### src/rtl/poly_taps_sequencer_pkg.sv
// Shared types and constants for the polynomial taps-programming sequencer.
package poly_taps_pkg;

    localparam int C_FP_DWIDTH    = 32;
    localparam int C_FLUSH_CYCLES = 2;

    typedef logic [C_FP_DWIDTH-1:0] float_t;

    typedef enum logic [1:0] {
        SM_IDLE,
        SM_FLUSH,
        SM_SEND,
        SM_WAIT_DONE
    } state_t;

    // One spare code above the last bank so an out-of-range bank can be requested and flagged.
    function automatic int bank_width(input int num_banks);
        return $clog2(num_banks + 1);
    endfunction

endpackage

### src/rtl/poly_taps_sequencer_if.sv
// Taps-programming stream between the sequencer (master) and the polynomial estimator (slave).
interface poly_taps_sequencer_if;
    import poly_taps_pkg::*;

    float_t taps_prog_dout;
    logic   taps_prog_dout_valid;
    logic   taps_prog_dout_ready;
    logic   taps_prog_done;
    logic   est_enable;

    modport master (
        output taps_prog_dout, taps_prog_dout_valid, est_enable,
        input  taps_prog_dout_ready, taps_prog_done
    );

    modport slave (
        input  taps_prog_dout, taps_prog_dout_valid, est_enable,
        output taps_prog_dout_ready, taps_prog_done
    );
endinterface

### src/rtl/poly_taps_bank_ram.sv
// Coefficient storage for all banks: one synchronous write port, one asynchronous read port.
module poly_taps_bank_ram
    import poly_taps_pkg::*;
#(
    parameter int G_DEPTH = 10,
    parameter int G_AW    = 4
) (
    input  logic            clk,
    input  logic            wr_en,
    input  logic [G_AW-1:0] wr_addr,
    input  float_t          wr_data,
    input  logic [G_AW-1:0] rd_addr,
    output float_t          rd_data
);

    float_t mem [G_DEPTH];

    always_ff @(posedge clk) begin
        if (wr_en) begin
            mem[wr_addr] <= wr_data;
        end
    end

    assign rd_data = mem[rd_addr];

endmodule

### src/rtl/poly_taps_sequencer.sv
// Re-arms the polynomial estimator and streams one coefficient bank to it, tap[0]..tap[N-1].
// Optional stall timeout enabled by defining POLY_TAPS_TIMEOUT_EN.
module poly_taps_sequencer
    import poly_taps_pkg::*;
#(
    parameter int G_POLY_ORDER     = 5,
    parameter int G_NUM_BANKS      = 2,
    parameter int G_TIMEOUT_CYCLES = 1024
) (
    input  logic                                clk,
    input  logic                                reset_n,
    input  logic                                coef_wr_en,
    input  logic [bank_width(G_NUM_BANKS)-1:0]  coef_wr_bank,
    input  logic [7:0]                          coef_wr_addr,
    input  float_t                              coef_wr_data,
    output logic                                coef_wr_rejected,
    input  logic                                load_req,
    input  logic [bank_width(G_NUM_BANKS)-1:0]  load_bank,
    output logic                                busy,
    output logic                                load_done,
    output logic                                load_err,
    poly_taps_sequencer_if.master               taps
);

    localparam int C_BW    = bank_width(G_NUM_BANKS);
    localparam int C_DEPTH = G_NUM_BANKS * G_POLY_ORDER;
    localparam int C_AW    = (C_DEPTH > 1) ? $clog2(C_DEPTH) : 1;
    localparam int C_TW    = (G_POLY_ORDER > 1) ? $clog2(G_POLY_ORDER) : 1;
    localparam int C_FW    = (C_FLUSH_CYCLES > 1) ? $clog2(C_FLUSH_CYCLES) : 1;

    localparam logic [C_BW-1:0] C_NB         = C_BW'(G_NUM_BANKS);
    localparam logic [7:0]      C_NT         = 8'(G_POLY_ORDER);
    localparam logic [C_TW-1:0] C_LAST_TAP   = C_TW'(G_POLY_ORDER - 1);
    localparam logic [C_FW-1:0] C_FLUSH_LAST = C_FW'(C_FLUSH_CYCLES - 1);

    state_t          state, state_d;
    logic [C_BW-1:0] bank_q, bank_d;
    logic [C_TW-1:0] tap_idx, tap_d;
    logic [C_FW-1:0] flush_cnt, flush_d;
    logic            busy_d, en_q, en_d, valid_q, valid_d, done_d, err_d;
    float_t          dout_q, dout_d;
    logic            accept, wr_legal, ram_we;
    logic [C_AW-1:0] wr_addr, rd_addr;
    float_t          rd_data;
    int              rd_tap;

`ifdef POLY_TAPS_TIMEOUT_EN
    localparam int C_TMW = (G_TIMEOUT_CYCLES > 1) ? $clog2(G_TIMEOUT_CYCLES) : 1;
    localparam logic [C_TMW-1:0] C_TMO_LAST = C_TMW'(G_TIMEOUT_CYCLES - 1);
    logic [C_TMW-1:0] tmo_cnt, tmo_d;
    logic             stall;
`endif

    assign accept = valid_q && taps.taps_prog_dout_ready;

    // The bank being streamed is write-protected until the load finishes.
    assign wr_legal = (coef_wr_bank < C_NB) && (coef_wr_addr < C_NT)
                      && !((state != SM_IDLE) && (coef_wr_bank == bank_q));
    assign ram_we   = coef_wr_en && wr_legal;
    assign wr_addr  = C_AW'(int'(coef_wr_bank) * G_POLY_ORDER + int'(coef_wr_addr));

    // Prefetch the word after the one on dout so accepted beats can go back-to-back.
    always_comb begin
        rd_tap = 0;
        if (state == SM_SEND && tap_idx != C_LAST_TAP) begin
            rd_tap = int'(tap_idx) + 1;
        end
    end
    assign rd_addr = C_AW'(int'(bank_q) * G_POLY_ORDER + rd_tap);

    poly_taps_bank_ram #(
        .G_DEPTH (C_DEPTH),
        .G_AW    (C_AW)
    ) u_ram (
        .clk     (clk),
        .wr_en   (ram_we),
        .wr_addr (wr_addr),
        .wr_data (coef_wr_data),
        .rd_addr (rd_addr),
        .rd_data (rd_data)
    );

    always_comb begin
        state_d = state;
        bank_d  = bank_q;
        tap_d   = tap_idx;
        flush_d = flush_cnt;
        busy_d  = busy;
        en_d    = en_q;
        valid_d = valid_q;
        dout_d  = dout_q;
        done_d  = 1'b0;
        err_d   = 1'b0;
        case (state)
            SM_IDLE: begin
                if (load_req) begin
                    if (load_bank < C_NB) begin
                        bank_d  = load_bank;
                        busy_d  = 1'b1;
                        en_d    = 1'b0;
                        flush_d = '0;
                        state_d = SM_FLUSH;
                    end else begin
                        err_d = 1'b1;
                    end
                end
            end
            SM_FLUSH: begin
                if (flush_cnt == C_FLUSH_LAST) begin
                    en_d    = 1'b1;
                    tap_d   = '0;
                    valid_d = 1'b1;
                    dout_d  = rd_data;
                    state_d = SM_SEND;
                end else begin
                    flush_d = flush_cnt + 1'b1;
                end
            end
            SM_SEND: begin
                if (accept) begin
                    if (tap_idx == C_LAST_TAP) begin
                        valid_d = 1'b0;
                        state_d = SM_WAIT_DONE;
                    end else begin
                        tap_d  = tap_idx + 1'b1;
                        dout_d = rd_data;
                    end
                end
            end
            SM_WAIT_DONE: begin
                if (taps.taps_prog_done) begin
                    done_d  = 1'b1;
                    busy_d  = 1'b0;
                    state_d = SM_IDLE;
                end
            end
            default: state_d = SM_IDLE;
        endcase

`ifdef POLY_TAPS_TIMEOUT_EN
        stall = (state == SM_SEND && !accept)
                || (state == SM_WAIT_DONE && !taps.taps_prog_done);
        tmo_d = '0;
        if (stall) begin
            if (tmo_cnt == C_TMO_LAST) begin
                err_d   = 1'b1;
                en_d    = 1'b0;
                valid_d = 1'b0;
                busy_d  = 1'b0;
                state_d = SM_IDLE;
            end else begin
                tmo_d = tmo_cnt + 1'b1;
            end
        end
`endif
    end

    always_ff @(posedge clk or negedge reset_n) begin
        if (!reset_n) begin
            state            <= SM_IDLE;
            bank_q           <= '0;
            tap_idx          <= '0;
            flush_cnt        <= '0;
            busy             <= 1'b0;
            en_q             <= 1'b0;
            valid_q          <= 1'b0;
            dout_q           <= '0;
            load_done        <= 1'b0;
            load_err         <= 1'b0;
            coef_wr_rejected <= 1'b0;
`ifdef POLY_TAPS_TIMEOUT_EN
            tmo_cnt          <= '0;
`endif
        end else begin
            state            <= state_d;
            bank_q           <= bank_d;
            tap_idx          <= tap_d;
            flush_cnt        <= flush_d;
            busy             <= busy_d;
            en_q             <= en_d;
            valid_q          <= valid_d;
            dout_q           <= dout_d;
            load_done        <= done_d;
            load_err         <= err_d;
            coef_wr_rejected <= coef_wr_en && !wr_legal;
`ifdef POLY_TAPS_TIMEOUT_EN
            tmo_cnt          <= tmo_d;
`endif
        end
    end

    assign taps.taps_prog_dout       = dout_q;
    assign taps.taps_prog_dout_valid = valid_q;
    assign taps.est_enable           = en_q;

endmodule

### src/flat_wrapper.sv
// flat-port wrapper written by rule: the top's interface ports become plain ports
module poly_taps_sequencer_flat import poly_taps_pkg::*;
#(
    parameter int G_POLY_ORDER     = 5,
    parameter int G_NUM_BANKS      = 2,
    parameter int G_TIMEOUT_CYCLES = 1024
)
  (clk, reset_n, coef_wr_en, coef_wr_bank, coef_wr_addr, coef_wr_data, coef_wr_rejected, load_req, load_bank, busy, load_done, load_err, taps_taps_prog_dout, taps_taps_prog_dout_valid, taps_est_enable, taps_taps_prog_dout_ready, taps_taps_prog_done);
  poly_taps_sequencer_if taps_i ();
  input  logic clk;
  input  logic reset_n;
  input  logic coef_wr_en;
  input  logic [bank_width(G_NUM_BANKS)-1:0] coef_wr_bank;
  input  logic [7:0] coef_wr_addr;
  input  float_t coef_wr_data;
  output logic coef_wr_rejected;
  input  logic load_req;
  input  logic [bank_width(G_NUM_BANKS)-1:0] load_bank;
  output logic busy;
  output logic load_done;
  output logic load_err;
  output wire logic [$bits(taps_i.taps_prog_dout)-1:0] taps_taps_prog_dout;
  output wire logic [$bits(taps_i.taps_prog_dout_valid)-1:0] taps_taps_prog_dout_valid;
  output wire logic [$bits(taps_i.est_enable)-1:0] taps_est_enable;
  input wire logic [$bits(taps_i.taps_prog_dout_ready)-1:0] taps_taps_prog_dout_ready;
  input wire logic [$bits(taps_i.taps_prog_done)-1:0] taps_taps_prog_done;
  assign taps_taps_prog_dout = taps_i.taps_prog_dout;
  assign taps_taps_prog_dout_valid = taps_i.taps_prog_dout_valid;
  assign taps_est_enable = taps_i.est_enable;
  assign taps_i.taps_prog_dout_ready = taps_taps_prog_dout_ready;
  assign taps_i.taps_prog_done = taps_taps_prog_done;
  poly_taps_sequencer #(.G_POLY_ORDER(G_POLY_ORDER), .G_NUM_BANKS(G_NUM_BANKS), .G_TIMEOUT_CYCLES(G_TIMEOUT_CYCLES)) u_core (.clk(clk), .reset_n(reset_n), .coef_wr_en(coef_wr_en), .coef_wr_bank(coef_wr_bank), .coef_wr_addr(coef_wr_addr), .coef_wr_data(coef_wr_data), .coef_wr_rejected(coef_wr_rejected), .load_req(load_req), .load_bank(load_bank), .busy(busy), .load_done(load_done), .load_err(load_err), .taps(taps_i));
endmodule
### config.mk
export PLATFORM = ihp-sg13g2
export DESIGN_NAME = poly_taps_sequencer_flat
export DESIGN_NICKNAME = d
export VERILOG_FILES = /design/src/rtl/poly_taps_sequencer_pkg.sv /design/src/rtl/poly_taps_sequencer_if.sv /design/src/rtl/poly_taps_bank_ram.sv /design/src/rtl/poly_taps_sequencer.sv /design/src/flat_wrapper.sv
export SDC_FILE = /design/constraint.sdc
export NUM_CORES = 1
export LEC_CHECK = 0
export BUFFER_PORTS_ARGS = -buffer_cell sg13g2_buf_2
export CORE_MARGIN = 25
export CORE_UTILIZATION = 61
export CTS_CLUSTER_SIZE = 6
export DETAILED_ROUTE_END_ITERATION = 8
export GPL_TIMING_DRIVEN = 0
export PLACE_DENSITY = 0.89
export SYNTH_ARGS = -nofsm -noshare
export SYNTH_HDL_FRONTEND = slang
export SYNTH_SLANG_ARGS = --single-unit
### constraint.sdc
create_clock -name clk -period 2 [get_ports clk]
set_input_delay 0.3 -clock clk [delete_from_list [all_inputs] [get_ports clk]]
set_output_delay 0.3 -clock clk [all_outputs]
set_load 0.01 [all_outputs]
==> metrics.cfg, run 1 <==
[global_route]
grt_pass1_wl_mm = 116
grt_antenna_before_repair = 0
grt_pass1_vias = 14500
grt_usage = 0.124
grt_max_degree = 17
gr-total-overflow = 0

[place]
place_hpwl_mm = 57.0
port_buffers = 50
place.gp.congestion = 0.481
pre_cts_slack_ns = -0.397

[sta]
min_period_ns = 1.94
clock_skew_ns = 0.00706
drv_fanout = 1
worst_slew_pin_slew_ns = 0.385
timing.final.ws_setup_ns = 0.0570
holdWs_ns = 0.0766
setup_viol = 0
slew_viol_final = 0
fmax_ghz = 0.515
fin_crit_sh = 0.971
setup_tns_ns = 0
slew_headroom = 0.846
hold_viol_final = 0

[floorplanning]
rows = 62
initial_core_util = 0.621
dieHeight_um = 288
core_area_mm2 = 0.0556
n_tap_cell = 0
die_w_um = 288
io-pin-count = 88
dieArea_mm2 = 0.0829

[worst_setup_path]
critical_path.max_fanout = 8
reg2reg_to = u_core.taps.taps_prog_dout[23]
worst_setup_path_start_kind = flop
rrSetupSlack_ns = 0.06
endpoint_kind = flop
reg2regPathDepth = 13
cp.arrival_ns = 2.19
worst_path_max_delay_cell = dfrbpq_1
rr_startpoint = u_core.state[1]
max_stage_delay_ns = 0.20
cp.required_ns = 2.25
cp_common_cell = buf_4
path_cells = buf_8, buf_4, nand2b_1, buf_4, nor3_2, xnor2_1, buf_4, buf_16, buf_8, buf_4, mux2_1, mux2_1, a221oi_1
crit_type = flop to flop

[pwr]
leakage_nw = 1230
power.density_mw_per_mm2 = 617
clock_power_share = 0.322
power_frac_seq = 0.409
switching_power_mw = 6.34
ir_worst_vdd_v = 0.00946
power.total_mw = 26.0
netSwitchingFraction = 0.244
p_int_mw = 19.7
p_comb_frac = 0.270

[drt]
route.detailed.drc = 0
dr.pass1.iters = 4
routed_wirelength_mm = 79.3
drt-initial-drc-count = 1114
num_vias = 14400
viasPerCell = 6.46
wire_per_inst_um = 35.5
ant_nets = 0

[logic_synthesis]
avgSynthCellArea_um2 = 21.0
ys_ff_latch = 366
yosys_warnings = 1
yosysUniqueCellTypes = 40
synth_seq_area_share = 0.519
synth_cells = 1646
syn_area_mm2 = 0.0345

[clock_tree]
clk_latency_ns = 0.39
clk_path_buf_depth = 3
cts_root_buffer = buf_8
cts.htree.levels = 4
hold_buffers = 0
cts_inserted_buffers = 78
cts_tree = done
clk_pin_slew_ns = 0.02
cts.sinks = 366

[flow_run]
maxCapViolations = 0

[final_layout]
finalNetCount = 2281
areaGrowthSynthToFinish_pct = 22.2
antennaDiodeCount = 0
layout-drive-gt1-share = 0.150
num-fill-cells = 1917
final_util = 0.759

[min_path]
whs_endpoint = u_core.coef_wr_rejected
min_from = coef_wr_en
hold-path-cell-count = 3
min_path_type = input pin to flop

[run_status]
status = finished, violations left
violations = max-fanout violations

## flip-flops by register name, indices dropped and copies added, names as in the netlist
signal                            count
u_core.tap_idx                        3
u_core.taps.taps_prog_dout_valid      1
u_core.load_done                      1
u_core.bank_q                         2
u_core.flush_cnt                      1
u_core.load_err                       1
u_core.busy                           1
u_core.taps.taps_prog_dout           32
u_core.coef_wr_rejected               1
u_core.u_ram.mem                    320
u_core.state                          2
u_core.taps.est_enable                1
## worst max-delay path by stage
stage | from | end | slack [ns] | cells after the start
detailed placement | u_core.state[0] | u_core.taps.taps_prog_dout[19] | -0.40 | 15
global placement | coef_wr_bank[0] | u_core.u_ram.mem[0][30] | 0.30 | 10
CTS | u_core.state[1] | u_core.u_ram.mem[5][12] | 0.003 | 12
finish | u_core.state[1] | u_core.taps.taps_prog_dout[23] | 0.06 | 13
floorplan | coef_wr_bank[1] | u_core.u_ram.mem[5][10] | 0.48 | 10
global route | u_core.state[1] | u_core.taps.taps_prog_dout[23] | -0.005 | 13
## kinds of logic after synthesis
kind of cell,Yosys count,share of synthesized area
other,1,0.000210
AO/OA/AOI/OAI,216,0.0667
AND/OR/NAND/NOR,266,0.0734
flip-flops,366,0.519
XOR/XNOR,6,0.00252
buffers and inverters,343,0.101
multiplexers,448,0.237
## layer usage
metal | part of all wire | GRT usage | wire [um]
Metal2 | 0.51 | 0.317 | 40500
Metal3 | 0.40 | 0.181 | 32000
Metal4 | 0.084 | 0.0161 | 6660
Metal5 | 0.00072 | 0 | 57
## what timing repair did
action	in CTS	in global routing
resized for setup	44	34
setup buffers	0	1
pin swaps	0	4
setup endpoints to repair	231	174
## cell usage in the layout (no fill, tap or decap), drive strengths merged
master  instances
mux2          446
buf           436
dfrbpq        366
tiehi         320
inv           174
o21ai          87
and2           71
a21oi          54
nand3          44
nand2b         41
nor4           39
a21o           38
a221oi         34
nor3           20
nor2           15
nand2          14
nor2b           6
xnor2           4
nand4           4
and3            4
nand3b          3
a22oi           3
or2             2
xor2            2
or3             2
mux4            2
or4             1
## Yosys cell counts
cell,count,area (um^2)
or4_1,1,14.5
or3_1,2,25.4
a21oi_1,51,463
a21o_1,38,483
nand2b_1,41,372
inv_1,172,936
mux4_1,2,76.2
dfrbpq_1,366,17900
nor2b_2,1,12.7
or2_1,2,18.1
nand4_1,4,43.5
xnor2_1,4,58.1
nand2_1,13,94.3
nand3b_1,3,38.1
and3_1,3,38.1
nand2_2,1,10.9
buf_8,44,1040
nor4_1,38,414
and2_1,71,644
buf_16,6,272
a221oi_1,34,494
inv_2,1,7.26
inv_4,1,10.9
o21ai_1,87,789
nor3_2,4,65.3
nand3_1,44,399
buf_1,40,290
and3_2,1,12.7
xor2_1,2,29.0
nor2_1,12,87.1
mux2_1,446,8090
buf_4,40,581
nor2_2,3,32.7
a21oi_2,3,43.5
nor2b_1,5,45.4
nor4_2,1,21.8
tiehi,1,7.26
a22oi_1,3,32.5
buf_2,39,354
nor3_1,16,145
## metrics by stage
step / std cells / cell area (um^2)
after floorplan: 1965 / 36800
after CTS: 2231 / 42000
final: 2232 / 42200
after global placement: 2015 / 37300
after global routing: 2232 / 42200
after detailed placement: 2150 / 38300
## area by class of cell
class | instances | area [um^2] | area share
Sequential cell | 366 | 17900 | 0.425
Multi-Input combinational cell | 936 | 13100 | 0.311
Clock buffer | 81 | 3650 | 0.0866
Buffer | 169 | 2560 | 0.0607
Tie cell | 320 | 2320 | 0.0551
Timing Repair Buffer | 186 | 1650 | 0.0391
Inverter | 174 | 956 | 0.0227
## worst max-delay path: cells and delay by family, from the launching register on
family	cells	cell delay (ns)
buf+inv	7	0.77
simple gates	2	0.16
xor+xnor	1	0.15
flops	1	0.20
mux	2	0.35
compound gates	1	0.16
## power by group through the flow
| stage | Clock [mW] | Combinational, mW | Sequential, mW |
|---|---|---|---|
| floorplan | 0 | 4.45 | 10.7 |
| global placement | 0 | 5.84 | 10.7 |
| detailed placement | 0 | 6.43 | 10.7 |
| CTS | 8.35 | 6.66 | 10.6 |
| global route | 8.64 | 7.35 | 10.7 |
| finish | 8.38 | 7.03 | 10.6 |
Power figures use the tool's default switching activity.
==> run 2, diff against run 1 <==
Settings changed: CORE_MARGIN 25 to default, PLACE_DENSITY 0.89 to 0.82, SETUP_SLACK_MARGIN from default to 0.5.
==> run 2 against run 1 <==
  * The run still ends with max-fanout violations unresolved
  * Flip-flop and latch count stayed put
  * Clock power is 2% higher
  * Fmax is 1.4% higher
  * Global-route usage is 3.0 points higher
  * Non-clock buffer count is 124 higher
  * Routed wire length is 25% higher
  * Critical path depth stayed put
  * Clock skew hardly changed
  * Count of clock-buffer cells in the layout stayed put
  * Via count is 15% higher
  * Core utilization is 7.6 points higher
  * First-iteration DRC count is 37% higher
==> metrics.cfg, run 2 (synthesis results as in run 1) <==
[run_status]
status = finished, violations left
violations = max-fanout violations

[clock_tree]
cts_inserted_buffers = 78  ; unchanged
clk_latency_ns = 0.39  ; about the same
clk_path_buf_depth = 3  ; unchanged
clk_pin_slew_ns = 0.02  ; about the same
cts_root_buffer = buf_8
cts.sinks = 366  ; unchanged
cts.htree.levels = 4  ; unchanged
cts_tree = done

[drt]
drt-initial-drc-count = 1522  ; +37%
routed_wirelength_mm = 98.7  ; +25%
route.detailed.drc = 0  ; unchanged
viasPerCell = 7.02  ; +8.7%
wire_per_inst_um = 41.9  ; +18%
num_vias = 16500  ; +15%
ant_nets = 0  ; unchanged
dr.pass1.iters = 5  ; +1

[flow_run]
maxCapViolations = 0  ; unchanged

[final_layout]
multi_input_area_mm2 = 0.0132  ; +0.79%
areaGrowthSynthToFinish_pct = 34.7
layout-drive-gt1-share = 0.180  ; +0.0303
final_common_cell = mux2_1
largest_reg_flops = 320  ; unchanged
antennaDiodeCount = 0  ; unchanged
finalNetCount = 2405  ; +5.4%
regMostFlops = u_core.u_ram.mem
regArea_mm2 = 0.0179  ; about the same
num-fill-cells = 1509  ; -21%
mostFrequentLayoutCells = 446 x mux2_1, 364 x dfrbpq_1, 320 x tiehi

[global_route]
gr-total-overflow = 0  ; unchanged
grt_max_degree = 17  ; unchanged
grt_pass1_wl_mm = 129  ; +11%
grt_pass1_vias = 15500  ; +6.7%
grt_antenna_before_repair = 0  ; unchanged
grt_usage = 0.155  ; +0.0301

[floorplanning]
die_w_um = 273  ; -5.2%
core_area_mm2 = 0.0557  ; +0.20%
dieHeight_um = 273  ; -5.2%
initial_core_util = 0.620  ; -0.00125
dieArea_mm2 = 0.0745  ; -10%
io-pin-count = 88  ; unchanged
n_tap_cell = 0  ; unchanged
rows = 62  ; unchanged

[worst_setup_path]
endpoint_kind = flop
cp.required_ns = 2.20  ; -0.05 ns
worst_setup_path_start_kind = flop
critical_path.max_fanout = 8  ; unchanged
crit_type = flop to flop
cp.arrival_ns = 2.12  ; -0.07 ns

[sta]
setup_tns_ns = 0  ; unchanged
clock_skew_ns = 0.00688  ; -0.000181 ns
timing.final.ws_setup_ns = 0.0831  ; +0.0261 ns
slew_headroom = 0.856  ; +0.00919
rsz0062_at_grt = true
worst_slew_pin_slew_ns = 0.362  ; -0.0231 ns
fin_crit_sh = 0.958  ; -0.0130
min_period_ns = 1.92  ; -0.0261 ns
fmax_ghz = 0.522  ; +1.4%
hold_viol_final = 0  ; unchanged
slew_viol_final = 0  ; unchanged
drv_fanout = 1  ; unchanged
setup_viol = 0  ; unchanged

[place]
place_hpwl_mm = 55.6  ; -2.5%
place.gp.congestion = 0.459  ; -4.8%
pre_cts_slack_ns = -0.419  ; -0.0217 ns
port_buffers = 50  ; unchanged

[pwr]
p_int_mw = 21.6  ; +9.8%
power.density_mw_per_mm2 = 624  ; +1.0%
ir_worst_vdd_v = 0.0238  ; +150%
power.total_mw = 29.0  ; +11%
switching_power_mw = 7.36  ; +16%
netSwitchingFraction = 0.254  ; +0.0102
clock_power_share = 0.294  ; -0.028
p_comb_frac = 0.338  ; +0.068
leakage_nw = 1110  ; -9.8%
power_frac_seq = 0.368  ; -0.041

[min_path]
min_path_type = input pin to flop

[run 2: per-stage QoR]
| stage | util | hold WS (ns) | cells | cell area, um^2 |
|---|---|---|---|---|
| floorplan | - | 0.291 | 1965 | 36800 |
| global placement | 0.670 | 0.289 | 2015 | 37300 |
| detailed placement | 0.687 | 0.299 | 2149 | 38300 |
| CTS | 0.820 | 0.0432 | 2298 | 45700 |
| global route | 0.835 | 0.0377 | 2356 | 46500 |
| finish | 0.835 | 0.0832 | 2356 | 46500 |
[run 2: what timing repair did]
item / 4_1_cts / 5_1_grt
resized for setup: 332 / 41
endpoints found under the setup margin: 353 / 338
pin swaps: 44 / 20
setup buffers: 68 / 58
hold buffers: 0 / 0
[run 2: path summary, 6_finish.rpt]
kind / startpoint / to / slack [ns] / depth (start not counted)
max in group asynchronous: reset_n / u_core.tap_idx[0] / 0.93 / 4
min reg2reg: u_core.u_ram.mem[2][14] / u_core.u_ram.mem[2][14] / 0.31 / 1
min: load_bank[1] / u_core.load_err / 0.08 / 2
max reg2reg: u_core.bank_q[1] / u_core.taps.taps_prog_dout[10] / 0.08 / 13
min in group asynchronous: reset_n / u_core.taps.taps_prog_dout[13] / 0.46 / 2
max: u_core.bank_q[1] / u_core.taps.taps_prog_dout[10] / 0.08 / 13
[run 2: worst max-delay path, stage by stage, from the launching register on]
cell and delay, ns:
dfrbpq_1 0.18, buf_4 0.10, buf_4 0.09, buf_4 0.11, o21ai_1 0.15, buf_1 0.12, a21oi_2 0.07, buf_8 0.10
nor2_2 0.09, buf_8 0.12, buf_16 0.08, buf_16 0.08, mux2_1 0.18, a221oi_1 0.25
[run 2: routing by layer]
metal	global-route usage	wire [um]	vias up
Metal1	-	-	7052
Metal2	0.393	48400	8079
Metal3	0.218	37200	1381
Metal4	0.0276	13000	21
Metal5	0	186	-
[run 2: power by group through the flow]
| stage | registers [mW] | logic, mW | clock network (mW) |
|---|---|---|---|
| 2_1_floorplan | 10.7 | 4.45 | 0 |
| 3_3_place_gp | 10.7 | 5.87 | 0 |
| 3_5_place_dp | 10.7 | 6.44 | 0 |
| 4_1_cts | 10.7 | 8.68 | 8.34 |
| 5_1_grt | 10.7 | 10.1 | 8.74 |
| 6_report | 10.7 | 9.79 | 8.53 |
[run 2: area by class of cell]
cell class | count | area share
Sequential cell | 366 | 0.386
Multi-Input combinational cell | 936 | 0.284
Timing Repair Buffer | 310 | 0.107
Clock buffer | 81 | 0.0786
Buffer | 169 | 0.0741
Tie cell | 320 | 0.0500
Inverter | 174 | 0.0206
==> run 3, diff against run 2 <==
Settings changed: CORE_UTILIZATION 61 to 60, PLACE_DENSITY 0.82 to 0.81.
==> run 3 against run 2 <==
  * The run still ends with max-fanout violations unresolved
  * Via count decreased by 2.4%
  * Final cell count increased by 0.17%
  * Critical endpoint is now u_core.taps.taps_prog_dout[12]
  * Flip-flop and latch count unchanged
  * Sequential share of layout area decreased by 0.20 points
  * Register-to-register slack got worse by 0.05 ns
  * Routed wire length decreased by 4.2%
  * Fmax decreased by 2.6%
  * Die area increased by 1.5%
  * Design area increased by 0.52%
==> metrics.cfg, run 3 (synthesis results as in run 1) <==
[final_layout]
final_common_cell = mux2_1
antennaDiodeCount = 0  ; unchanged
fin_cells = 2360  ; +0.17%
layout-drive-gt1-share = 0.184  ; +0.00436
mostFrequentLayoutCells = 446 x mux2_1, 365 x dfrbpq_1, 320 x tiehi
regMostFlops = u_core.u_ram.mem
largest_reg_flops = 320  ; unchanged
final_util = 0.819  ; -0.0156
areaGrowthSynthToFinish_pct = 35.4
finalNetCount = 2409  ; +0.17%

[sta]
slew_headroom = 0.861  ; +0.00569
min_period_ns = 1.97  ; +0.0522 ns
rsz0062_at_grt = true
clock_skew_ns = 0.00762  ; +0.000749 ns
setup_tns_ns = 0  ; unchanged
worst_slew_pin_slew_ns = 0.348  ; -0.0143 ns
setup_viol = 0  ; unchanged
hold_viol_final = 0  ; unchanged
slew_viol_final = 0  ; unchanged
fin_crit_sh = 0.985  ; +0.0261
fmax_ghz = 0.508  ; -2.6%
drv_fanout = 1  ; unchanged

[global_route]
grt_max_degree = 17  ; unchanged
grt_usage = 0.133  ; -0.0214
grt_pass1_wl_mm = 115  ; -11%
gr-total-overflow = 0  ; unchanged
grt_antenna_before_repair = 0  ; unchanged
grt_pass1_vias = 14500  ; -6.0%

[clock_tree]
clk_pin_slew_ns = 0.02  ; about the same
cts_inserted_buffers = 78  ; unchanged
clk_path_buf_depth = 3  ; unchanged
cts_tree = done
hold_buffers = 0  ; unchanged
cts.sinks = 366  ; unchanged
cts.htree.levels = 4  ; unchanged
clk_latency_ns = 0.40  ; about the same
cts_root_buffer = buf_8

[worst_setup_path]
critical_path.max_fanout = 8  ; unchanged
worst_setup_path_start_kind = flop
cp.arrival_ns = 2.21  ; +0.09 ns
endpoint_kind = flop
cp.required_ns = 2.24  ; +0.04 ns
crit_type = flop to flop

[pwr]
switching_power_mw = 7.22  ; -1.9%
netSwitchingFraction = 0.251  ; -0.00300
power_frac_seq = 0.370  ; +0.002
ir_worst_vdd_v = 0.0253  ; +6.6%
leakage_nw = 1190  ; +7.1%
power.total_mw = 28.8  ; -0.71%
p_comb_frac = 0.334  ; -0.004
power.density_mw_per_mm2 = 616  ; -1.2%
clock_power_share = 0.296  ; +0.002
p_int_mw = 21.6  ; -0.31%

[floorplanning]
dieArea_mm2 = 0.0756  ; +1.5%
initial_core_util = 0.605  ; -0.0147
core_area_mm2 = 0.0570  ; +2.4%
rows = 63  ; +1.6%
io-pin-count = 88  ; unchanged
die_w_um = 275  ; +0.72%
n_tap_cell = 0  ; unchanged
dieHeight_um = 275  ; +0.72%

[drt]
wl_metal4_mm = 11.2  ; -14%
dr.pass1.iters = 5  ; unchanged
ant_nets = 0  ; unchanged
wirelength_metal2_mm = 47.3  ; -2.3%
viasPerCell = 6.84  ; -2.6%
num_vias = 16100  ; -2.4%
top_layer = Metal5
metal3_length_mm = 35.8  ; -3.7%
drt-initial-drc-count = 1420  ; -6.7%
wire_per_inst_um = 40.1  ; -4.3%
route.detailed.drc = 0  ; unchanged
routed_wirelength_mm = 94.6  ; -4.2%

[run_status]
status = finished, violations left
violations = max-fanout violations

[min_path]
min_path_type = input pin to flop

[place]
port_buffers = 50  ; unchanged
place_hpwl_mm = 55.8  ; +0.46%
placed_cells = 2149  ; unchanged
place.gp.congestion = 0.484  ; +5.5%

[flow_run]
maxCapViolations = 0  ; unchanged

==> run 3: metrics by stage <==
stage | setup slack [ns] | area (um^2) | hold WS (ns)
3_5_place_dp | -0.374 | 38300 | 0.298
4_1_cts | 0.235 | 43800 | 0.0343
6_report | 0.0309 | 46700 | 0.0799
3_3_place_gp | 0.288 | 37300 | 0.289
2_1_floorplan | 0.503 | 36800 | 0.291
5_1_grt | -0.0855 | 46700 | 0.0360
==> run 3: per-layer routing <==
layer	vias to the layer above	global-route usage
Metal2	7810	0.340
Metal5	-	0
Metal3	1230	0.196
Metal4	38	0.0131
Metal1	7055	-
==> run 3: cell type report <==
class / count / area, um^2
Tie cell: 320 / 2320
Fill cell: 1586 / 10300
Sequential cell: 366 / 17900
Inverter: 174 / 958
Timing Repair Buffer: 314 / 5220
Clock buffer: 81 / 3650
Buffer: 169 / 3440
Multi-Input combinational cell: 936 / 13200
==> run 3: what timing repair did <==
action	4_1_cts	5_1_grt
cloned	0	0
setup buffers	50	80
pin swaps	40	23
gates resized for setup	198	174
endpoints found under the setup margin	353	340
==> run 3: power groups by stage <==
stage	registers [mW]	clock network (mW)	logic, mW
2_1_floorplan	10.7	0	4.45
3_3_place_gp	10.7	0	5.87
3_5_place_dp	10.7	0	6.41
4_1_cts	10.6	8.33	8.31
5_1_grt	10.7	8.73	9.91
6_report	10.7	8.51	9.62
==> run 3: path summary, 6_finish.rpt <==
check / cells past startpoint / startpoint / slack, ns / end
max: 13 / u_core.state[1] / 0.03 / u_core.taps.taps_prog_dout[12]
min: 2 / load_req / 0.08 / u_core.load_err
max reg2reg: 13 / u_core.state[1] / 0.03 / u_core.taps.taps_prog_dout[12]
min reg2reg: 2 / u_core.taps.est_enable / 0.31 / u_core.taps.est_enable
max in group asynchronous: 4 / reset_n / 0.98 / u_core.tap_idx[1]
min in group asynchronous: 2 / reset_n / 0.45 / u_core.taps.taps_prog_dout[13]
==> run 3: worst max-delay path, cell delays in order (launching register included) <==
cell and delay [ns]:
dfrbpq_2 0.20, buf_1 0.08, nor2b_2 0.14, buf_8 0.10
buf_16 0.07, and3_2 0.15, a21oi_2 0.09, buf_8 0.10
buf_1 0.10, buf_2 0.11, buf_2 0.15, and2_1 0.11
nor4_1 0.22, a221oi_1 0.18
